**config.mk**
```make
export PLATFORM = asap7
export DESIGN_NAME = sao_dist_stream_flat
export DESIGN_NICKNAME = d
export VERILOG_FILES = /design/src/rtl/sao_pkg.sv /design/src/rtl/sao_dist_stream_if.sv /design/src/rtl/sao_merge_bo_remap.sv /design/src/rtl/sao_dist_stream.sv /design/src/flat_wrapper.sv
export SDC_FILE = /design/constraint.sdc
export NUM_CORES = 1
export LEC_CHECK = 0
export BUFFER_PORTS_ARGS = -buffer_cell BUFx4_ASAP7_75t_R
export CORE_AREA = 1 1 20.9 21.1
export CORNER = BC
export CTS_BUF_LIST = BUFx2_ASAP7_75t_R
export DETAILED_ROUTE_END_ITERATION = 6
export DIE_AREA = 0 0 21.9 22.1
export PLACE_DENSITY = 0.66
export REMOVE_ABC_BUFFERS = 1
export SYNTH_ARGS = -nofsm -noshare
export SYNTH_HDL_FRONTEND = slang
export SYNTH_SLANG_ARGS = --single-unit
```
**constraint.sdc**
```tcl
# times in ps, capacitances in fF
create_clock -name clk -period 525 [get_ports clk]
set_input_delay 78.75 -clock clk [delete_from_list [all_inputs] [get_ports clk]]
set_output_delay 78.75 -clock clk [all_outputs]
set_load 5 [all_outputs]
```
**src/rtl/sao_pkg.sv**
```systemverilog
// Shared types and width helpers for the SAO distortion stream block.
package sao_pkg;

  // Beat kind carried on o_kind.
  typedef enum logic [1:0] {
    KIND_EO    = 2'd0,
    KIND_BO    = 2'd1,
    KIND_MERGE = 2'd2
  } kind_t;

  // Sweep controller state. Also exported on a debug port.
  typedef enum logic {
    ST_IDLE = 1'b0,
    ST_RUN  = 1'b1
  } sweep_state_t;

  // SAO type encodings for the default four EO classes.
  // With other N_EO_TYPE values, BO is always sao_type_bo(N_EO_TYPE).
  typedef enum logic [2:0] {
    SAO_EO0 = 3'd0,
    SAO_EO1 = 3'd1,
    SAO_EO2 = 3'd2,
    SAO_EO3 = 3'd3,
    SAO_BO  = 3'd4
  } sao_type_t;

  function automatic int sao_type_bo(input int n_eo_type);
    return n_eo_type;
  endfunction

  // Count width: a CTU holds (2^log2)^2 pixels.
  function automatic int num_w(input int ctu_log2);
    return 2 * ctu_log2;
  endfunction

  // Signed sum width: count width plus clipped difference width.
  function automatic int sum_w(input int ctu_log2, input int clip_bit);
    return num_w(ctu_log2) + clip_bit;
  endfunction

  // Number of bands kept below cand_bo in the BO window.
  function automatic int w_lo(input int n_bo_win);
    return n_bo_win / 2 - 1;
  endfunction

  // clog2 with a floor of one bit, so small counts still get a real field.
  function automatic int clog2_min1(input int n);
    return (n <= 2) ? 1 : $clog2(n);
  endfunction

endpackage

```
**src/rtl/sao_dist_stream_if.sv**
```systemverilog
// Output beat stream from sao_dist_stream to the SAO RD-cost datapath.
interface sao_dist_stream_if
  import sao_pkg::*;
#(
  parameter int SUM_W = 14,
  parameter int NUM_W = 10,
  parameter int SEL_W = 2,
  parameter int CAT_W = 3
);
  // Handshake: a beat transfers on every rising edge where o_valid and
  // o_ready are both high. Once o_valid is raised the master holds it and
  // every payload field stable until that transfer; o_valid never depends
  // combinationally on o_ready.
  logic                    o_valid;
  logic                    o_ready;
  logic signed [SUM_W-1:0] o_sum;
  logic [NUM_W-1:0]        o_num;
  kind_t                   o_kind;
  logic [SEL_W-1:0]        o_sel;
  logic [CAT_W-1:0]        o_cat;
  logic                    o_skip;
  logic                    o_last;

  modport master (
    output o_valid, o_sum, o_num, o_kind, o_sel, o_cat, o_skip, o_last,
    input  o_ready
  );

  modport slave (
    input  o_valid, o_sum, o_num, o_kind, o_sel, o_cat, o_skip, o_last,
    output o_ready
  );
endinterface

```
**src/rtl/sao_merge_bo_remap.sv**
```systemverilog
// Maps a merge candidate's BO start band into the local BO window.
// hit is high when all N_CATEGORY bands starting at aux lie inside the
// window; idx is then the window slot for category cat.
module sao_merge_bo_remap
  import sao_pkg::*;
#(
  parameter int N_BO_WIN   = 8,
  parameter int N_CATEGORY = 4,
  localparam int IDX_W = clog2_min1(N_BO_WIN),
  localparam int CAT_W = clog2_min1(N_CATEGORY)
) (
  input  logic [4:0]       cand_bo,
  input  logic [4:0]       aux,
  input  logic [CAT_W-1:0] cat,
  output logic             hit,
  output logic [IDX_W-1:0] idx
);
  localparam int W_LO = w_lo(N_BO_WIN);
  localparam logic signed [6:0] D_MIN = 7'(-W_LO);
  localparam logic signed [6:0] D_MAX = 7'(N_BO_WIN - W_LO - N_CATEGORY);
  localparam logic signed [6:0] OFS   = 7'(W_LO);

  logic signed [6:0] d;
  logic signed [6:0] slot;

  // Band distance in 7-bit signed arithmetic so bands never wrap mod 32.
  always_comb begin
    d    = $signed({2'b00, aux}) - $signed({2'b00, cand_bo});
    hit  = (d >= D_MIN) && (d <= D_MAX);
    slot = d + OFS + $signed(7'(cat));
    idx  = IDX_W'(slot);
  end
endmodule

```
**src/rtl/sao_dist_stream.sv**
```systemverilog
// Sequential SAO distortion arranger: walks every EO, BO-window and merge
// candidate after a start pulse and emits one (sum, num) beat per step.
module sao_dist_stream
  import sao_pkg::*;
#(
  parameter int NUM_PIX_CTU_LOG2 = 5,
  parameter int DIFF_CLIP_BIT    = 4,
  parameter int N_CATEGORY       = 4,
  parameter int N_EO_TYPE        = 4,
  parameter int N_BO_WIN         = 8,
  parameter int N_MERGE          = 2,
  localparam int NUM_W = num_w(NUM_PIX_CTU_LOG2),
  localparam int SUM_W = sum_w(NUM_PIX_CTU_LOG2, DIFF_CLIP_BIT)
) (
  input  logic                    clk,
  input  logic                    rst,
  input  logic                    start,
  input  logic signed [SUM_W-1:0] sum_eo [N_EO_TYPE][N_CATEGORY],
  input  logic [NUM_W-1:0]        num_eo [N_EO_TYPE][N_CATEGORY],
  input  logic signed [SUM_W-1:0] sum_bo [N_BO_WIN],
  input  logic [NUM_W-1:0]        num_bo [N_BO_WIN],
  input  logic [4:0]              cand_bo,
  input  logic [2:0]              merge_type [N_MERGE],
  input  logic [1:0]              merge_mode [N_MERGE],
  input  logic [4:0]              merge_aux [N_MERGE],
  output logic                    busy,
  output logic                    done,
  output sweep_state_t            dbg_state,
  sao_dist_stream_if.master       out_if
);
  localparam int EO_END = N_EO_TYPE * N_CATEGORY;
  localparam int BO_END = EO_END + N_BO_WIN;
  localparam int N_STEP = BO_END + N_MERGE * N_CATEGORY;
  localparam int STEP_W = clog2_min1(N_STEP);
  localparam int SEL_W  = clog2_min1((N_EO_TYPE > N_MERGE) ? N_EO_TYPE : N_MERGE);
  localparam int CAT_W  = clog2_min1(N_BO_WIN);
  localparam int MCAT_W = clog2_min1(N_CATEGORY);

  sweep_state_t      state;
  logic [STEP_W-1:0] step;
  logic [STEP_W-1:0] load_step;
  logic [4:0]        cand_q;
  logic [2:0]        mtype_q [N_MERGE];
  logic [1:0]        mmode_q [N_MERGE];
  logic [4:0]        maux_q  [N_MERGE];

  kind_t                   b_kind;
  int                      s_i, b_sel, b_cat, eo_t, eo_c, bo_i;
  logic                    b_last, b_skip;
  logic signed [SUM_W-1:0] b_sum;
  logic [NUM_W-1:0]        b_num;
  logic [2:0]              m_type;
  logic [1:0]              m_mode;
  logic [4:0]              m_aux;
  logic [MCAT_W-1:0]       m_cat;
  logic                    bo_hit;
  logic [CAT_W-1:0]        bo_idx;
  logic                    xfer, load_en, end_en;

  assign busy      = (state == ST_RUN);
  assign dbg_state = state;
  assign xfer      = (state == ST_RUN) && out_if.o_valid && out_if.o_ready;
  assign end_en    = xfer && out_if.o_last;
  assign load_en   = ((state == ST_IDLE) && start) || (xfer && !out_if.o_last);
  assign load_step = (state == ST_IDLE) ? '0 : step + 1'b1;

  // Decode the step being loaded into beat kind, selector and category.
  // Beat 0 is always EO, so merge context is only read once it is captured.
  always_comb begin
    s_i    = int'(load_step);
    b_kind = KIND_EO;
    b_sel  = 0;
    b_cat  = 0;
    m_type = '0;
    m_mode = '0;
    m_aux  = '0;
    b_last = (s_i == N_STEP - 1);
    if (s_i < EO_END) begin
      b_sel = s_i / N_CATEGORY;
      b_cat = s_i % N_CATEGORY;
    end else if (s_i < BO_END) begin
      b_kind = KIND_BO;
      b_cat  = s_i - EO_END;
    end else begin
      b_kind = KIND_MERGE;
      b_sel  = (s_i - BO_END) / N_CATEGORY;
      b_cat  = (s_i - BO_END) % N_CATEGORY;
      for (int m = 0; m < N_MERGE; m++) begin
        if (m == b_sel) begin
          m_type = mtype_q[m];
          m_mode = mmode_q[m];
          m_aux  = maux_q[m];
        end
      end
    end
    m_cat = MCAT_W'(b_cat);
  end

  sao_merge_bo_remap #(
    .N_BO_WIN   (N_BO_WIN),
    .N_CATEGORY (N_CATEGORY)
  ) u_remap (
    .cand_bo (cand_q),
    .aux     (m_aux),
    .cat     (m_cat),
    .hit     (bo_hit),
    .idx     (bo_idx)
  );

  // Resolve which statistic feeds the beat; unusable merges give zero payload.
  always_comb begin
    eo_t   = -1;
    eo_c   = 0;
    bo_i   = -1;
    b_skip = 1'b0;
    b_sum  = '0;
    b_num  = '0;
    case (b_kind)
      KIND_EO: begin
        eo_t = b_sel;
        eo_c = b_cat;
      end
      KIND_BO: bo_i = b_cat;
      default: begin
        if (m_mode == 2'd0 || int'(m_type) > N_EO_TYPE) begin
          b_skip = 1'b1;
        end else if (int'(m_type) < N_EO_TYPE) begin
          eo_t = int'(m_type);
          eo_c = b_cat;
        end else if (bo_hit) begin
          bo_i = int'(bo_idx);
        end else begin
          b_skip = 1'b1;
        end
      end
    endcase
    for (int t = 0; t < N_EO_TYPE; t++) begin
      for (int c = 0; c < N_CATEGORY; c++) begin
        if (t == eo_t && c == eo_c) begin
          b_sum = sum_eo[t][c];
          b_num = num_eo[t][c];
        end
      end
    end
    for (int i = 0; i < N_BO_WIN; i++) begin
      if (i == bo_i) begin
        b_sum = sum_bo[i];
        b_num = num_bo[i];
      end
    end
  end

  // Sweep FSM with registered beat outputs and merge-context capture.
  always_ff @(posedge clk) begin
    if (rst) begin
      state          <= ST_IDLE;
      step           <= '0;
      done           <= 1'b0;
      cand_q         <= '0;
      for (int m = 0; m < N_MERGE; m++) begin
        mtype_q[m] <= '0;
        mmode_q[m] <= '0;
        maux_q[m]  <= '0;
      end
      out_if.o_valid <= 1'b0;
      out_if.o_sum   <= '0;
      out_if.o_num   <= '0;
      out_if.o_kind  <= KIND_EO;
      out_if.o_sel   <= '0;
      out_if.o_cat   <= '0;
      out_if.o_skip  <= 1'b0;
      out_if.o_last  <= 1'b0;
    end else begin
      done <= 1'b0;
      case (state)
        ST_IDLE: begin
          if (start) begin
            state          <= ST_RUN;
            out_if.o_valid <= 1'b1;
            cand_q         <= cand_bo;
            for (int m = 0; m < N_MERGE; m++) begin
              mtype_q[m] <= merge_type[m];
              mmode_q[m] <= merge_mode[m];
              maux_q[m]  <= merge_aux[m];
            end
          end
        end
        ST_RUN: begin
          if (end_en) begin
            state          <= ST_IDLE;
            out_if.o_valid <= 1'b0;
            done           <= 1'b1;
          end
        end
        default: state <= ST_IDLE;
      endcase
      if (load_en) begin
        step          <= load_step;
        out_if.o_sum  <= b_sum;
        out_if.o_num  <= b_num;
        out_if.o_kind <= b_kind;
        out_if.o_sel  <= SEL_W'(b_sel);
        out_if.o_cat  <= CAT_W'(b_cat);
        out_if.o_skip <= b_skip;
        out_if.o_last <= b_last;
      end else if (end_en) begin
        out_if.o_sum  <= '0;
        out_if.o_num  <= '0;
        out_if.o_kind <= KIND_EO;
        out_if.o_sel  <= '0;
        out_if.o_cat  <= '0;
        out_if.o_skip <= 1'b0;
        out_if.o_last <= 1'b0;
      end
    end
  end
endmodule

```
**src/flat_wrapper.sv**
```systemverilog
// flat-port wrapper written by rule: the top's interface ports become plain ports
module sao_dist_stream_flat import sao_pkg::*;
#(
  parameter int NUM_PIX_CTU_LOG2 = 5,
  parameter int DIFF_CLIP_BIT    = 4,
  parameter int N_CATEGORY       = 4,
  parameter int N_EO_TYPE        = 4,
  parameter int N_BO_WIN         = 8,
  parameter int N_MERGE          = 2,
  localparam int NUM_W = num_w(NUM_PIX_CTU_LOG2),
  localparam int SUM_W = sum_w(NUM_PIX_CTU_LOG2, DIFF_CLIP_BIT)
)
  (clk, rst, start, sum_eo, num_eo, sum_bo, num_bo, cand_bo, merge_type, merge_mode, merge_aux, busy, done, dbg_state, out_if_o_valid, out_if_o_sum, out_if_o_num, out_if_o_kind, out_if_o_sel, out_if_o_cat, out_if_o_skip, out_if_o_last, out_if_o_ready);
  sao_dist_stream_if #(.SUM_W(14), .NUM_W(10), .SEL_W(2), .CAT_W(3)) out_if_i ();
  input  logic clk;
  input  logic rst;
  input  logic start;
  input  logic signed [SUM_W-1:0] sum_eo[N_EO_TYPE][N_CATEGORY];
  input  logic [NUM_W-1:0] num_eo[N_EO_TYPE][N_CATEGORY];
  input  logic signed [SUM_W-1:0] sum_bo[N_BO_WIN];
  input  logic [NUM_W-1:0] num_bo[N_BO_WIN];
  input  logic [4:0] cand_bo;
  input  logic [2:0] merge_type[N_MERGE];
  input  logic [1:0] merge_mode[N_MERGE];
  input  logic [4:0] merge_aux[N_MERGE];
  output logic busy;
  output logic done;
  output sweep_state_t dbg_state;
  output wire logic [$bits(out_if_i.o_valid)-1:0] out_if_o_valid;
  output wire logic [$bits(out_if_i.o_sum)-1:0] out_if_o_sum;
  output wire logic [$bits(out_if_i.o_num)-1:0] out_if_o_num;
  output wire logic [$bits(out_if_i.o_kind)-1:0] out_if_o_kind;
  output wire logic [$bits(out_if_i.o_sel)-1:0] out_if_o_sel;
  output wire logic [$bits(out_if_i.o_cat)-1:0] out_if_o_cat;
  output wire logic [$bits(out_if_i.o_skip)-1:0] out_if_o_skip;
  output wire logic [$bits(out_if_i.o_last)-1:0] out_if_o_last;
  input wire logic [$bits(out_if_i.o_ready)-1:0] out_if_o_ready;
  assign out_if_o_valid = out_if_i.o_valid;
  assign out_if_o_sum = out_if_i.o_sum;
  assign out_if_o_num = out_if_i.o_num;
  assign out_if_o_kind = out_if_i.o_kind;
  assign out_if_o_sel = out_if_i.o_sel;
  assign out_if_o_cat = out_if_i.o_cat;
  assign out_if_o_skip = out_if_i.o_skip;
  assign out_if_o_last = out_if_i.o_last;
  assign out_if_i.o_ready = out_if_o_ready;
  sao_dist_stream #(.NUM_PIX_CTU_LOG2(NUM_PIX_CTU_LOG2), .DIFF_CLIP_BIT(DIFF_CLIP_BIT), .N_CATEGORY(N_CATEGORY), .N_EO_TYPE(N_EO_TYPE), .N_BO_WIN(N_BO_WIN), .N_MERGE(N_MERGE)) u_core (.clk(clk), .rst(rst), .start(start), .sum_eo(sum_eo), .num_eo(num_eo), .sum_bo(sum_bo), .num_bo(num_bo), .cand_bo(cand_bo), .merge_type(merge_type), .merge_mode(merge_mode), .merge_aux(merge_aux), .busy(busy), .done(done), .dbg_state(dbg_state), .out_if(out_if_i));
endmodule
```
---- Word-level counts from Yosys, hierarchy flattened ----
Memories as Yosys holds them, arrays and structs flattened.
Index checks and enable logic that the tools add are counted.
storage, ports and cells
  memories ................................ 3
  ROM bits ................................ 0
  register bits ........................... 46
  logic and storage cells ................. 201
  RAM bits ................................ 20
  bits in latches ......................... 0
  output and inout bits ................... 37
  bits of input ports ..................... 605
cells by class
  muxes and demuxes ....................... 110
  multipliers ............................. 0
  eq/ne operators ......................... 18
  shifts and indexed selects .............. 0
  $add $sub $neg .......................... 7
  reduce and logical (&&, ||, !) cells .... 37
  bitwise logic cells ..................... 8
  div/mod/pow operators ................... 0
  magnitude comparators ................... 6
memories
  name            depth  bits a word  read ports  clocked after Yosys merged registers in  wr ports  line                   text
  u_core.maux_q   2      5            2           0                                        2         sao_dist_stream.sv:45  logic [4:0] maux_q [N_MERGE];
  u_core.mtype_q  2      3            2           0                                        2         sao_dist_stream.sv:43  logic [2:0] mtype_q [N_MERGE];
  u_core.mmode_q  2      2            2           0                                        2         sao_dist_stream.sv:44  logic [1:0] mmode_q [N_MERGE];
operators with widths
  operator                                                        number
  2-to-1 mux 14 bit                                               26
  2-to-1 mux 32 bit                                               11
  2-to-1 mux 10 bit                                               26
  == test 3 x 32 -> 1 bit, first input constant                   6
  one-hot mux 32 bit (2 select lines)                             3
  == test 2 x 32 -> 1 bit, first input constant                   4
  == test 4 x 32 -> 1 bit, first input constant                   4
  logical NOT 32 bit                                              4
  2-to-1 mux 5 bit                                                7
  adder 32 x 1 -> 32 bit                                          1
  2-to-1 mux 3 bit                                                8
  logical AND 1 bit                                               22
  2-to-1 mux 2 bit                                                11
  2-to-1 mux 1 bit                                                16
  subtractor 5 x 5 -> 6 bit, second input constant                2
  less-than comparator 5 bit, second input constant               2
  >= comparator 6 x 3 -> 1 bit, second input constant             1
  less-or-equal comparator 6 x 2 -> 1 bit, second input constant  1
  bitwise OR 1 bit                                                6
  OR reduction 2 bit                                              3
  subtractor 5 x 5 -> 6 bit                                       1
  adder 5 x 1 -> 5 bit, second input constant                     1
  == test 5 x 1 -> 1 bit, second input constant                   1
  logical NOT 2 bit                                               2
  other kinds (13)                                                17

---- Depth between registers and ports, before layout ----
Gate-level depths: netlist of run 1.
  word-level depth ........................ 42
  mapped depth ............................ 28
  depth with buffers taken out ............ 24

---- By module ----
A second synthesis of run 1 with hierarchy kept.
second synthesis, totals
  cell total of the unflattened synthesis .. 1055
  area total of the unflattened synthesis .. 120.402 sq um
modules (own cells, without submodules)
  module              cells each  instances  area an instance (sq um)  sequential area each (sq um)
  sao_dist_stream     1016        1          115.838                   19.246
  sao_merge_bo_remap  39          1          4.564                     0.000

---- Worst setup path before layout of run 1 ----
No wires, ideal clock.
  kind .................................... register to register
  from .................................... register u_core.step[0]
  to ...................................... register u_core.out_if.o_sum[6] (netlist name)
  required time ........................... 514.9 ps
  data arrival time ....................... 591.4 ps
  stages on the path, launching flop included .. 27
  buffers on the path ..................... 2
  slack ................................... -76.5 ps
  cell sequence ........................... DFFHQNx1 BUFx6f OA21x2 NOR3x1 AND2x2 OAI21x1 AND2x2 FAx1 INVx1 FAx1 FAx1 INVx1 FAx1 INVx1 AND4x1 AND2x2 OA211x2 AO21x1 OR3x1 AO32x1 AND4x1 BUFx2 NAND2x1 OA211x2 AO22x1 OR4x1 OA211x2
on the way
  word-level cells in the longest chain between the ends .. 42
ends and longest elaborated chain
  what                                                                       line                                          text
  start, declared                                                            sao_dist_stream.sv:40                         logic [STEP_W-1:0] step;
  start signal, assigned                                                     sao_dist_stream.sv:198                        step <= load_step;
  adder 5 x 1 -> 5 bit (*)                                                   sao_dist_stream.sv:65                         assign load_step = (state == ST_IDLE) ? '0 : step + 1'b1;
  2-to-1 mux 5 bit (*)                                                       sao_dist_stream.sv:65
  subtractor 5 x 5 -> 6 bit                                                  sao_dist_stream.sv:86, sao_dist_stream.sv:87
  OR reduction 2 bit (no source line)                                        n/a
  bitwise AND 1 bit (no source line)                                         n/a
  adder 32 x 1 -> 32 bit (no source line)                                    n/a
  logical NOT 32 bit                                                         sao_dist_stream.sv:89                         if (m == b_sel) begin
  2-to-1 mux 3 bit / 2-to-1 mux 2 bit (equally long branches) (2 in series)  sao_dist_stream.sv:89
  (+4 left out)                                                              n/a
  2-to-1 mux 32 bit                                                          sao_dist_stream.sv:125                        if (m_mode == 2'd0 || int'(m_type) > N_EO_TYPE) begin
  one-hot mux 32 bit (2 select lines)                                        sao_dist_stream.sv:118                        case (b_kind)
  logical NOT 32 bit                                                         sao_dist_stream.sv:139                        if (t == eo_t && c == eo_c) begin
  logical AND 1 bit                                                          sao_dist_stream.sv:139
  2-to-1 mux 14 bit (16 in series)                                           sao_dist_stream.sv:139
  2-to-1 mux 14 bit (7 in series)                                            sao_dist_stream.sv:146                        if (i == bo_i) begin
  2-to-1 mux 14 bit (*)                                                      sao_dist_stream.sv:146
  2-to-1 mux 14 bit (*)                                                      sao_dist_stream.sv:197                        if (load_en) begin
Every way passes the cells marked *; elsewhere a longest branch is shown, timed or not.
A chain may end at the register's enable or synchronous reset.

---- Final worst setup path of run 1 ----
  from .................................... register u_core.step[0]
  to ...................................... register u_core.out_if.o_num[1] (netlist name)
on the way
  word-level cells in the longest chain between the ends .. 42
ends and longest elaborated chain
  what                                                                       line
  adder 5 x 1 -> 5 bit (*)                                                   sao_dist_stream.sv:65
  2-to-1 mux 5 bit (*)                                                       sao_dist_stream.sv:65
  subtractor 5 x 5 -> 6 bit                                                  sao_dist_stream.sv:86, sao_dist_stream.sv:87
  OR reduction 2 bit (no source line)                                        n/a
  bitwise AND 1 bit (no source line)                                         n/a
  adder 32 x 1 -> 32 bit (no source line)                                    n/a
  logical NOT 32 bit                                                         sao_dist_stream.sv:89
  2-to-1 mux 3 bit / 2-to-1 mux 2 bit (equally long branches) (2 in series)  sao_dist_stream.sv:89
  (+4 left out)                                                              n/a
  2-to-1 mux 32 bit                                                          sao_dist_stream.sv:125
  one-hot mux 32 bit (2 select lines)                                        sao_dist_stream.sv:118
  logical NOT 32 bit                                                         sao_dist_stream.sv:139
  logical AND 1 bit                                                          sao_dist_stream.sv:139
  2-to-1 mux 10 bit (16 in series)                                           sao_dist_stream.sv:139
  2-to-1 mux 10 bit (7 in series)                                            sao_dist_stream.sv:146
  2-to-1 mux 10 bit (*)                                                      sao_dist_stream.sv:146
  2-to-1 mux 10 bit (*)                                                      sao_dist_stream.sv:197
Marks and branches as above.

==> impl_metrics.sql, run 1 <==
INSERT INTO impl_metrics (metric_group, metric, value, unit) VALUES
('global_route', 'grt_pass1_vias', '15785', ''),
('synthesis', 'synth.avg_cell_area', '0.112', 'um2'),
('drt', 'total_routed_wirelength', '8040', 'um'),
('placement', 'place.detailed.hpwl', '6730', 'um'),
('placement', 'finalWeightedCongestion', '0.698', ''),
('setup_path', 'cp.arrival', '613', 'ps'),
('run_status', 'outcome', 'finished, violations left', ''),
('drt', 'routed-via-count', '17404', ''),
('synthesis', 'postSynth.topFlopCell', 'DFFHQNx1_ASAP7_75t_R', ''),
('synthesis', 'largest_family_of_logic_cells_by_synthesized_area', 'compound AO/OA/AOI/OAI gates', ''),
('power_and_ir_drop', 'irDropWorstVdd', '0.00133', 'V'),
('cells_and_area', 'syn2layout_area_growth', '60.1', '%'),
('synthesis', 'synth.yosys.warnings', '1', ''),
('synthesis', 'asyncSetResetFlopFracSynth', '0', '%'),
('drt', 'avgRoutedWirePerCell', '4.05', 'um'),
('setup_path', 'critPathKind', 'register to register', ''),
('sta', 'max-slew-margin-rel', '40.7', '%'),
('sta', 'number_of_pins_with_negative_max_slew_slack_in_the_final_report', '0', ''),
('run', 'maxCapViolations', '0', ''),
('clock_network', 'clock_latency', '52', 'ps'),
('cells_and_area', 'drive_gt1_share', '61.1', '%'),
('die', 'floorplan.core_area', '397', 'um2'),
('sta', 'timing.final.setup_violations', '24', ''),
('global_route', 'groute.usage.overall', '19.2', '%'),
('sta', 'fin_worst_setup_slack', '-37.0', 'ps'),
('cells_and_area', 'fillers', '2227', ''),
('power_and_ir_drop', 'leakagePower', '0.161', 'uW'),
('sta', 'clock-skew-final', '5.78', 'ps'),
('global_route', 'grt_pass1_wl', '10800', 'um'),
('synthesis', 'synth_simple_gate_area_share', '20.6', '%'),
('clock_network', 'cts_buffers', '9', ''),
('synthesis', 'synth_fa_ha_area_share', '0.629', '%'),
('synthesis', 'seq_area_frac_synth', '14.8', '%'),
('die', 'die_y', '22.1', 'um'),
('cells_and_area', 'final-instance-count-excl-fill', '1988', ''),
('placement', 'place_ws', '-59.6', 'ps'),
('synthesis', 'synthesized_area_fraction_occupied_by_ao_oa_aoi_and_oai_cells', '53.4', '%'),
('die', 'die_w', '21.9', 'um'),
('clock_network', 'cts.root.buffer_cell', 'BUFx2_ASAP7_75t_R', ''),
('die', 'initial_utilization', '32.7', '%'),
('drt', 'drt-vias-per-instance', '8.75', ''),
('die', 'boundaryPins', '642', ''),
('power_and_ir_drop', 'cellPowerDensity', '3450', 'nW/um2'),
('power_and_ir_drop', 'p_total', '717', 'uW'),
('synthesis', 'synth_xor_area_share', '0.989', '%'),
('sta', 'tightest_slew', '190', 'ps'),
('sta', 'hold_slack', '39.3', 'ps'),
('cells_and_area', 'layout.cells.most_common_list', 'BUFx4_ASAP7_75t_R (641), AO21x1_ASAP7_75t_R (140), OA21x2_ASAP7_75t_R (130)', ''),
('die', 'die_area', '484', 'um2'),
('synthesis', 'post_synth_instance_area', '130', 'um2'),
('min_path', 'hold_class', 'register to register', ''),
('setup_path', 'top_cell_by_count_worst_path', 'FAx1_ASAP7_75t_R', ''),
('synthesis', 'yosys_register_bits', '66', ''),
('drt', 'antenna_violating_nets_post_route', '0', ''),
('placement', 'portBuffers', '641', ''),
('clock_network', 'clock_tree_from_tritoncts', 'built', ''),
('setup_path', 'crit_path_max_fanout', '8', ''),
('drt', 'drc_errors', '0', ''),
('clock_network', 'clock_path_buffers', '2', ''),
('cells_and_area', 'num_antenna_cells', '0', ''),
('setup_path', 'crit_path_start_kind', 'register', ''),
('synthesis', 'synthDistinctLibCells', '45', ''),
('clock_network', 'cts.clk_slew.worst_paths', '29', 'ps'),
('setup_path', 'data_required_time_at_the_worst_endpoint', '576', 'ps'),
('run_status', 'failing_checks', 'setup timing', ''),
('sta', 'fin_crit', '562', 'ps'),
('placement', 'place.detailed.instances', '1943', ''),
('setup_path', 'cp_top_family', 'compound AO/OA/AOI/OAI gates', ''),
('drt', 'detail_route.first_pass.iterations', '5', ''),
('setup_path', 'critPathBufInv', '5', ''),
('cells_and_area', 'layout.cells.most_common', 'BUFx4_ASAP7_75t_R', '');
-- area by class of cell --
cell class / count / area, um2 / share of cell area [%]
inverter: 82 / 3.59 / 1.73
timing repair buffer: 783 / 80.1 / 38.6
clock inverter: 6 / 0.525 / 0.253
sequential: 66 / 19.3 / 9.28
clock buffer: 9 / 0.656 / 0.316
multi-input combinational: 894 / 99.3 / 47.8
tap: 148 / 4.32 / 2.08
-- registers in the layout, summed over array words and instances, names as in the netlist --
signal	flops
u_core.out_if.o_last	1
u_core.mtype_q	6
u_core.out_if.o_sum	14
u_core.out_if.o_num	10
u_core.cand_q	5
u_core.out_if.o_cat	3
u_core.out_if.o_skip	1
u_core.out_if.o_valid	1
u_core.busy	1
u_core.out_if.o_sel	2
u_core.step	5
u_core.mmode_q	4
u_core.maux_q	10
u_core.out_if.o_kind	2
u_core.done	1
-- repair_timing --
item,CTS,global route
resized for setup,66,6
setup buffers,17,10
pin swaps,67,26
cloned,7,0
hold buffers,0,0
endpoints found under the setup margin,24,24
-- per-layer routing --
| metal | vias up | wire (um) | part of all wire, % | global-route usage [%] |
|---|---|---|---|---|
| M4 | 469 | 1450 | 18 | 11.7 |
| M1 | 5921 | - | - | - |
| M5 | 8 | 832 | 10 | 11.2 |
| M6 | 6 | 3 | 0.037 | 0.0900 |
| M2 | 8895 | 2390 | 30 | 37.2 |
| M7 | - | 16 | 0.20 | 0.164 |
| M3 | 2105 | 3360 | 42 | 35.1 |
-- logic make-up (layout without fill, tap and decap cells) --
kind of cell / after synthesis / in the layout
fa+ha+maj: 4 / 4
flops: 66 / 66
xor+xnor: 8 / 8
buf+inv: 196 / 880
simple gates: 286 / 286
compound gates: 596 / 596
-- power breakdown --
| group | total [uW] | internal (uW) | switching, uW |
|---|---|---|---|
| clock network | 117 | 31.2 | 85.6 |
| registers | 215 | 207 | 8.29 |
| logic | 385 | 246 | 139 |
| total | 717 | 484 | 233 |
-- Yosys cell counts (all sizes together) (6+ instances only) --
library cell | n | area [um2]
OAI22 | 10 | 1.46
AO221 | 76 | 11.1
AND3 | 49 | 4.29
OA21 | 130 | 13.3
AO22 | 48 | 6.30
OA22 | 14 | 2.04
AO33 | 6 | 0.875
INV | 82 | 3.59
NAND2 | 25 | 2.25
OAI21 | 14 | 1.63
DFFHQN | 66 | 19.2
NOR2 | 28 | 2.51
OR3 | 44 | 3.86
AO222 | 13 | 2.27
AOI211 | 6 | 1.05
XNOR2 | 6 | 0.962
BUF | 114 | 8.92
AND2 | 68 | 6.01
AND4 | 8 | 0.816
OA211 | 33 | 3.85
AO32 | 88 | 10.3
OR4 | 26 | 2.65
AO21 | 142 | 12.4
OR2 | 24 | 2.10
-- through the flow --
step | util (%) | instance area (um2)
floorplan | - | 121
global placement | 50.7 | 201
detailed placement | 50.7 | 201
CTS | 52.1 | 207
global route | 52.3 | 208
finish | 52.3 | 208
-- final timing paths --
kind | start | to | slack (ps) | cells past startpoint
max | u_core.step[0] | u_core.out_if.o_num[1] | -37 | 26
min | u_core.out_if.o_valid | u_core.out_if.o_valid | 39 | 1
max reg2reg | u_core.step[0] | u_core.out_if.o_num[1] | -37 | 26
min reg2reg | u_core.out_if.o_valid | u_core.out_if.o_valid | 39 | 1
Power figures use the tool's default switching activity.
==> run 2: changes to the inputs <==
PLACE_DENSITY = 0.76   (was 0.66)
==> run 2 against run 1 <==
- the run still ends with setup timing unresolved
- global-route usage shrank 0.46 points
- hold slack worse by 0.44 ps
- largest cell class unchanged
- die area did not move
- critical path type unchanged
- sequential cell count unchanged
- non-clock buffer count fell by 4
==> impl_metrics.sql, run 2 (synthesis gave the netlist of run 1 again) <==
INSERT INTO impl_metrics (metric_group, metric, value, unit) VALUES
('cells_and_area', 'layout.cells.most_common', 'BUFx4_ASAP7_75t_R', ''),
('drt', 'drt-vias-per-instance', '8.82', ''),
('drt', 'detailroute.wirelength.m4', '1410', 'um'),
('drt', 'wl_m3', '3350', 'um'),
('setup_path', 'crit_path_start_kind', 'register', ''),
('min_path', 'hold_class', 'register to register', ''),
('global_route', 'grt_pass1_wl', '10600', 'um'),
('placement', 'finalWeightedCongestion', '0.672', ''),
('cells_and_area', 'reg_with_most_ffs', 'u_core.out_if.o_sum', ''),
('placement', 'portBuffers', '641', ''),
('clock_network', 'clock_tree_from_tritoncts', 'built', ''),
('global_route', 'globalRoute.totalOverflow', '0', ''),
('global_route', 'grt_max_degree', '33', ''),
('power_and_ir_drop', 'p_total', '726', 'uW'),
('sta', 'tightest_slew', '197', 'ps'),
('power_and_ir_drop', 'clock_power_share', '17.7', '%'),
('sta', 'number_of_pins_with_negative_max_slew_slack_in_the_final_report', '0', ''),
('setup_path', 'crit_path_max_fanout', '8', ''),
('drt', 'antenna_violating_nets_post_route', '0', ''),
('sta', 'timing.final.setup_violations', '24', ''),
('drt', 'avgRoutedWirePerCell', '3.97', 'um'),
('clock_network', 'cts.root.buffer_cell', 'BUFx2_ASAP7_75t_R', ''),
('drt', 'detail_route.first_pass.iterations', '4', ''),
('sta', 'fin_crit', '563', 'ps'),
('power_and_ir_drop', 'p_comb_share', '52.7', '%'),
('setup_path', 'crit_path_end_kind', 'register', ''),
('cells_and_area', 'layout.cells.most_common_list', 'BUFx4_ASAP7_75t_R (641), AO21x1_ASAP7_75t_R (140), OA21x2_ASAP7_75t_R (130)', ''),
('setup_path', 'max_stage_delay', '57', 'ps'),
('sta', 'maxClockFrequency', '1.78', 'GHz'),
('setup_path', 'data_required_time_at_the_worst_endpoint', '575', 'ps'),
('clock_network', 'clock_path_buffers', '2', ''),
('setup_path', 'cp.arrival', '613', 'ps'),
('run_status', 'outcome', 'finished, violations left', ''),
('sta', 'post-route-period-util', '107', '%'),
('cells_and_area', 'utilization', '52.2', '%'),
('setup_path', 'critPathBufInv', '5', ''),
('drt', 'routedLengthm2', '2290', 'um'),
('clock_network', 'cts_sinks', '66', ''),
('clock_network', 'clock_latency', '54', 'ps'),
('die', 'initial_utilization', '32.7', '%'),
('die', 'boundaryPins', '642', ''),
('global_route', 'grt_pass1_vias', '15840', ''),
('global_route', 'groute.usage.overall', '18.8', '%'),
('cells_and_area', 'syn2layout_area_growth', '59.7', '%'),
('power_and_ir_drop', 'p_sw', '238', 'uW'),
('die', 'die_area', '484', 'um2'),
('drt', 'drc_errors', '0', ''),
('placement', 'place_ws', '-59.6', 'ps'),
('cells_and_area', 'largest_register_ff_count', '14', ''),
('cells_and_area', 'num_antenna_cells', '0', ''),
('placement', 'place.detailed.instances', '1944', ''),
('sta', 'unrepaired_setup_endpoints_after_global_routing', 'true', ''),
('placement', 'place.detailed.hpwl', '6630', 'um'),
('power_and_ir_drop', 'netSwitchingFraction', '32.8', '%'),
('sta', 'clock-skew-final', '7.37', 'ps'),
('cells_and_area', 'largest_regs', 'u_core.out_if.o_sum (14), u_core.maux_q (10), u_core.out_if.o_num (10)', ''),
('sta', 'final_hold_viol_count', '0', ''),
('die', 'rows', '74', ''),
('die', 'die_w', '21.9', 'um'),
('setup_path', 'top_cell_by_count_worst_path', 'FAx1_ASAP7_75t_R', ''),
('setup_path', 'cp_top_family', 'simple AND/OR/NAND/NOR gates', ''),
('power_and_ir_drop', 'power.share.sequential', '29.6', '%'),
('cells_and_area', 'final-instance-count-excl-fill', '1985', ''),
('setup_path', 'critPathKind', 'register to register', ''),
('power_and_ir_drop', 'leakagePower', '0.160', 'uW'),
('cells_and_area', 'final_nets', '2441', ''),
('drt', 'total_routed_wirelength', '7890', 'um'),
('clock_network', 'number_of_levels_in_the_clock_h_tree', '3', ''),
('setup_path', 'critical-path-slowest-cell', 'DFFHQNx2_ASAP7_75t_R', ''),
('run', 'maxCapViolations', '0', ''),
('run_status', 'failing_checks', 'setup timing', ''),
('die', 'die_y', '22.1', 'um'),
('cells_and_area', 'drive_gt1_share', '61.0', '%'),
('power_and_ir_drop', 'power.internal', '488', 'uW'),
('drt', 'top_signal_layer_used', 'M7', ''),
('sta', 'max-slew-margin-rel', '38.5', '%'),
('power_and_ir_drop', 'cellPowerDensity', '3500', 'nW/um2'),
('power_and_ir_drop', 'irDropWorstVdd', '0.00145', 'V'),
('sta', 'fin_worst_setup_slack', '-37.9', 'ps'),
('drt', 'routed-via-count', '17505', ''),
('drt', 'drt_iter0_markers', '438', ''),
('clock_network', 'cts.clk_slew.worst_paths', '33', 'ps'),
('clock_network', 'cts_buffers', '9', ''),
('die', 'floorplan.core_area', '397', 'um2');
run 2: worst register-to-register path: stages (launching register included):
cell	delay (ps)
DFFHQNx2_ASAP7_75t_R	57
NOR3x1_ASAP7_75t_R	21
XOR2x2_ASAP7_75t_R	27
OR2x2_ASAP7_75t_R	19
AO21x2_ASAP7_75t_R	22
FAx1_ASAP7_75t_R	17
INVx1_ASAP7_75t_R	13
FAx1_ASAP7_75t_R	24
FAx1_ASAP7_75t_R	17
INVx1_ASAP7_75t_R	15
FAx1_ASAP7_75t_R	40
INVx1_ASAP7_75t_R	9
AND4x1_ASAP7_75t_R	15
AND2x2_ASAP7_75t_R	15
OA211x2_ASAP7_75t_R	25
AO21x1_ASAP7_75t_R	20
OR3x1_ASAP7_75t_R	26
AO32x1_ASAP7_75t_R	25
AND4x2_ASAP7_75t_R	17
BUFx6f_ASAP7_75t_R	16
BUFx6f_ASAP7_75t_R	15
OA21x2_ASAP7_75t_R	12
OR4x1_ASAP7_75t_R	23
AO22x1_ASAP7_75t_R	20
OR4x1_ASAP7_75t_R	25
OA211x2_ASAP7_75t_R	25
run 2: repair_timing:
| item | 4_1_cts | 5_1_grt |
|---|---|---|
| gates resized for setup | 43 | 3 |
| setup buffers | 18 | 4 |
| hold endpoints to repair | 0 | 0 |
| pin swaps | 45 | 19 |
| gates cloned | 2 | 1 |
| hold buffers | 0 | 0 |
| endpoints found under the setup margin | 24 | 24 |
run 2: worst paths after layout:
kind | slack [ps] | from | endpoint | cells after the start
setup reg to reg | -38 | u_core.step[1] | u_core.out_if.o_sum[6] | 25
hold / removal | 39 | u_core.out_if.o_valid | u_core.out_if.o_valid | 1
setup / recovery | -38 | u_core.step[1] | u_core.out_if.o_sum[6] | 25
hold reg to reg | 39 | u_core.out_if.o_valid | u_core.out_if.o_valid | 1
run 2: stage by stage:
| step | cell area [um2] | setup TNS [ps] | hold WS [ps] |
|---|---|---|---|
| final | 207 | -754 | 38.9 |
| after global routing | 207 | -1043 | 34.2 |
| after CTS | 207 | -603 | 37.5 |
| after detailed placement | 201 | -1200 | 37.7 |
| after global placement | 201 | -1011 | 36.9 |
| after floorplan | 121 | -3381 | 35.9 |
run 2: power by group through the flow:
stage                     logic [uW]  registers, uW  clock network, uW
after floorplan                  162            222                  0
after global placement           373            222                  0
after detailed placement         375            222                  0
after CTS                        378            215                127
after global routing             391            216                134
final                            382            215                129
run 2: final cells by class:
class	instances	area, um2
clock inverter	7	1.15
multi-input combinational	894	98.8
tap	148	4.32
clock buffer	9	0.656
inverter	82	3.59
sequential	66	19.3
fill	2116	190
timing repair buffer	779	79.4
run 2: per-layer routing:
layer | vias up | track usage (%)
M3 | 2104 | 35.0
M2 | 8964 | 36.1
M5 | 8 | 11.0
M7 | - | 0
M1 | 5916 | -
M6 | 2 | 0
M4 | 511 | 10.9
==> run 3: changes to the inputs <==
CORE_AREA = 1 1 21 21.2   (was 1 1 20.9 21.1)
DIE_AREA = 0 0 22 22.2   (was 0 0 21.9 22.1)
PLACE_DENSITY = 0.71   (was 0.76)
SYNTH_HIERARCHICAL = 1   (was default)
SYNTH_MINIMUM_KEEP_SIZE = 0   (was default)
clock period = 650 ps   (was 525 ps; I/O delays follow)
==> run 3 against run 2 <==
- the flow now finishes without violations
- non-clock buffer count shrank 122
- combinational power is 25% lower
- core utilization down 5.6 points
- fmax decreased by 10%
- synthesized cell count down 8.7%
- critical path depth decreased by 3
==> impl_metrics.sql, run 3 <==
INSERT INTO impl_metrics (metric_group, metric, value, unit) VALUES
('die', 'initial_utilization', '30.2', '%'),
('global_route', 'globalRoute.totalOverflow', '0', ''),
('clock_network', 'clock_latency', '53', 'ps'),
('cells_and_area', 'syn2layout_area_growth', '54.2', '%'),
('clock_network', 'cts.repair.resized', '0', ''),
('setup_path', 'max_stage_delay', '60', 'ps'),
('drt', 'routed-via-count', '15586', ''),
('sta', 'maxClockFrequency', '1.60', 'GHz'),
('synthesis', 'seq_area_frac_synth', '16.0', '%'),
('sta', 'clock-skew-final', '6.24', 'ps'),
('clock_network', 'cts_sinks', '66', ''),
('drt', 'drc_errors', '0', ''),
('setup_path', 'timing.critical_path.to', 'u_core/out_if.o_sum[11]', ''),
('synthesis', 'post_synth_instance_area', '120', 'um2'),
('setup_path', 'critPathKind', 'register to register', ''),
('die', 'die_w', '22', 'um'),
('setup_path', 'cp.arrival', '676', 'ps'),
('cells_and_area', 'drive_gt1_share', '59.8', '%'),
('die', 'boundaryPins', '642', ''),
('setup_path', 'data_required_time_at_the_worst_endpoint', '699', 'ps'),
('sta', 'final_hold_viol_count', '0', ''),
('setup_path', 'crit_path_max_fanout', '28', ''),
('cells_and_area', 'largest_regs', 'u_core/out_if.o_sum (14), u_core/maux_q (10), u_core/out_if.o_num (10)', ''),
('clock_network', 'cts_buffers', '9', ''),
('run_status', 'outcome', 'finished clean', ''),
('placement', 'place_ws', '30.9', 'ps'),
('power_and_ir_drop', 'leakagePower', '0.135', 'uW'),
('sta', 'tightest_slew', '200', 'ps'),
('synthesis', 'synth.avg_cell_area', '0.114', 'um2'),
('sta', 'fin_crit', '627', 'ps'),
('global_route', 'grt_pass1_vias', '14212', ''),
('cells_and_area', 'final-instance-count-excl-fill', '1776', ''),
('sta', 'post-route-period-util', '96.4', '%'),
('synthesis', 'synth_area_leader_cell', 'DFFHQNx1_ASAP7_75t_R', ''),
('clock_network', 'clock_tree_from_tritoncts', 'built', ''),
('global_route', 'grt_max_degree', '34', ''),
('synthesis', 'fraction_of_synthesized_cell_area_taken_by_the_top_area_cell_type', '16.0', '%'),
('sta', 'fin_worst_setup_slack', '23.5', 'ps'),
('sta', 'number_of_pins_with_negative_max_slew_slack_in_the_final_report', '0', ''),
('drt', 'total_routed_wirelength', '7150', 'um'),
('synthesis', 'synth.yosys.warnings', '34', ''),
('synthesis', 'synthDistinctLibCells', '42', ''),
('synthesis', 'asyncSetResetFlopFracSynth', '0', '%'),
('clock_network', 'cts.clk_slew.worst_paths', '32', 'ps'),
('sta', 'unrepaired_setup_endpoints_after_global_routing', 'false', ''),
('cells_and_area', 'utilization', '46.6', '%'),
('setup_path', 'number_of_cells_on_the_worst_reg_to_reg_path', '22', ''),
('drt', 'avgRoutedWirePerCell', '4.03', 'um'),
('drt', 'antenna_violating_nets_post_route', '0', ''),
('die', 'die_y', '22.2', 'um'),
('cells_and_area', 'largest_register_ff_count', '14', ''),
('clock_network', 'cts.repair_timing.setup_buffer_count', '0', ''),
('synthesis', 'postSynth.topFlopCell', 'DFFHQNx1_ASAP7_75t_R', ''),
('die', 'floorplan.core_area', '398', 'um2'),
('placement', 'place.detailed.instances', '1760', ''),
('sta', 'max-slew-margin-rel', '37.6', '%'),
('setup_path', 'path_cells', 'INVx1, OR3x1, AO21x1, OAI22x1, AND2x2, INVx1, AND2x2, FAx1, MAJx2, MAJx2, XOR2x2, OR5x1, OAI21x1, NAND3x1, OR4x1, OA22x2, AND3x1, AO21x1, OR4x1, OA33x2, OA21x2, OA21x2', ''),
('synthesis', 'synth.most_common_cell', 'AO21x1_ASAP7_75t_R', ''),
('sta', 'fin_setup_tns', '0', 'ps'),
('placement', 'finalWeightedCongestion', '0.648', ''),
('setup_path', 'worst_reg2reg_startpoint', 'u_core/step[2]', ''),
('cells_and_area', 'fillers', '2133', ''),
('min_path', 'hold_class', 'register to register', ''),
('global_route', 'grt_pass1_wl', '9600', 'um'),
('die', 'rows', '74', ''),
('cells_and_area', 'num_antenna_cells', '0', ''),
('placement', 'portBuffers', '641', ''),
('drt', 'drt_iter0_markers', '425', ''),
('power_and_ir_drop', 'cellPowerDensity', '3020', 'nW/um2'),
('synthesis', 'post_synth_inst_count', '1055', ''),
('power_and_ir_drop', 'irDropWorstVdd', '0.00110', 'V'),
('die', 'die_area', '488', 'um2'),
('setup_path', 'crit_path_end_kind', 'register', ''),
('setup_path', 'r2r_endpoint', 'u_core/out_if.o_sum[11]', ''),
('cells_and_area', 'final_nets', '2229', ''),
('synthesis', 'synthTopCellsByArea', 'DFFHQNx1_ASAP7_75t_R (16%), OA21x2_ASAP7_75t_R (9.6%), AO21x1_ASAP7_75t_R (9.1%)', ''),
('clock_network', 'cts.root.buffer_cell', 'BUFx2_ASAP7_75t_R', ''),
('global_route', 'groute.usage.overall', '16.8', '%'),
('clock_network', 'postCtsHoldBufs', '0', ''),
('run', 'maxCapViolations', '0', ''),
('sta', 'timing.final.setup_violations', '0', ''),
('drt', 'detail_route.first_pass.iterations', '7', ''),
('clock_network', 'clock_path_buffers', '2', ''),
('setup_path', 'rrSetupSlack', '23', 'ps'),
('cells_and_area', 'layout.cells.most_common', 'BUFx4_ASAP7_75t_R', ''),
('setup_path', 'critical-path-slowest-cell', 'DFFHQNx1_ASAP7_75t_R', ''),
('placement', 'place.detailed.hpwl', '6000', 'um'),
('cells_and_area', 'reg_with_most_ffs', 'u_core/out_if.o_sum', ''),
('clock_network', 'number_of_levels_in_the_clock_h_tree', '3', ''),
('cells_and_area', 'layout.cells.most_common_list', 'BUFx4_ASAP7_75t_R (641), AO21x1_ASAP7_75t_R (125), OA21x2_ASAP7_75t_R (113)', ''),
('setup_path', 'worstSetupStartpoint', 'u_core/step[2]', ''),
('setup_path', 'crit_path_start_kind', 'register', ''),
('drt', 'drt-vias-per-instance', '8.78', ''),
('synthesis', 'yosys-top-cells-count', 'AO21x1_ASAP7_75t_R (125), OA21x2_ASAP7_75t_R (113), BUFx2_ASAP7_75t_R (85), INVx1_ASAP7_75t_R (85), AO32x1_ASAP7_75t_R (78)', ''),
('synthesis', 'yosys_register_bits', '66', '');
==> run 3: cell types whose count changed in the layout (fill, tap and decap cells not counted), moves of 6 or more <==
cell / change
AND2x2_ASAP7_75t_R: -17
AND3x1_ASAP7_75t_R: -6
AO21x1_ASAP7_75t_R: -15
AO221x1_ASAP7_75t_R: -18
AO222x2_ASAP7_75t_R: +32
AO32x1_ASAP7_75t_R: -10
AO33x2_ASAP7_75t_R: -6
BUFx3_ASAP7_75t_R: -88
BUFx6f_ASAP7_75t_R: -29
NAND2x1_ASAP7_75t_R: +12
NOR2x1_ASAP7_75t_R: -12
OA21x2_ASAP7_75t_R: -17
OA22x2_ASAP7_75t_R: -7
==> run 3: layout make-up <==
cell class	instances	area, um2	area share (%)
Inverter	86	3.81	2.05
Clock inverter	7	1.17	0.628
Sequential cell	66	19.2	10.4
Tap cell	148	4.32	2.32
Clock buffer	9	0.656	0.353
Timing Repair Buffer	657	66.8	36.0
Multi-Input combinational cell	803	89.6	48.3
==> run 3: worst min path at each step <==
stage	start	end	cells after the start
2_1_floorplan	u_core/out_if.o_valid	u_core/out_if.o_valid	1
6_report	u_core/out_if.o_valid	u_core/out_if.o_valid	1
3_5_place_dp	u_core/out_if.o_valid	u_core/out_if.o_valid	1
5_1_grt	u_core/out_if.o_valid	u_core/out_if.o_valid	1
4_1_cts	u_core/out_if.o_valid	u_core/out_if.o_valid	1
3_3_place_gp	u_core/out_if.o_valid	u_core/out_if.o_valid	1
==> run 3: cell families (layout without fill, tap and decap cells) <==
| family | after synthesis | count (layout) | synth area share, % |
|---|---|---|---|
| AOI/OAI and AO/OA | 547 | 547 | 54.0 |
| xor gates and xnor gates | 14 | 14 | 1.88 |
| adders and majority gates | 4 | 4 | 0.496 |
| buffers and inverters | 186 | 759 | 9.57 |
| DFF | 66 | 66 | 16.0 |
| and+or+nand+nor | 238 | 238 | 18.0 |
==> run 3: where the power goes <==
| part | internal [uW] | switching, uW |
|---|---|---|
| sequential | 167 | 4.82 |
| combinational | 188 | 97.5 |
| clock | 28.9 | 74.9 |
| total | 384 | 177 |
==> run 3: routing by layer <==
metal  track usage, %  routed length (um)
M3               31.0                3020
M7              0.291                  15
M4               8.64                1140
M6             0.0128                   1
M5               9.78                 752
M2               33.6                2220
==> run 3: per-stage QoR <==
stage | total power (uW) | cell area, um2 | hold WS, ps
6_report | 561 | 186 | 39.1
5_1_grt | 575 | 186 | 40.5
4_1_cts | 560 | 186 | 39.3
3_5_place_dp | 461 | 184 | 37.9
3_3_place_gp | 460 | 184 | 37.6
2_1_floorplan | 295 | 113 | 36.3
==> run 3: critical path: cells and delay by family, from the launching register on <==
family          cells  cell delay [ps]
compound gates      8              199
xor+xnor            1               20
fa+ha+maj           3               63
buf+inv             2               26
flops               1               60
simple gates        8              243
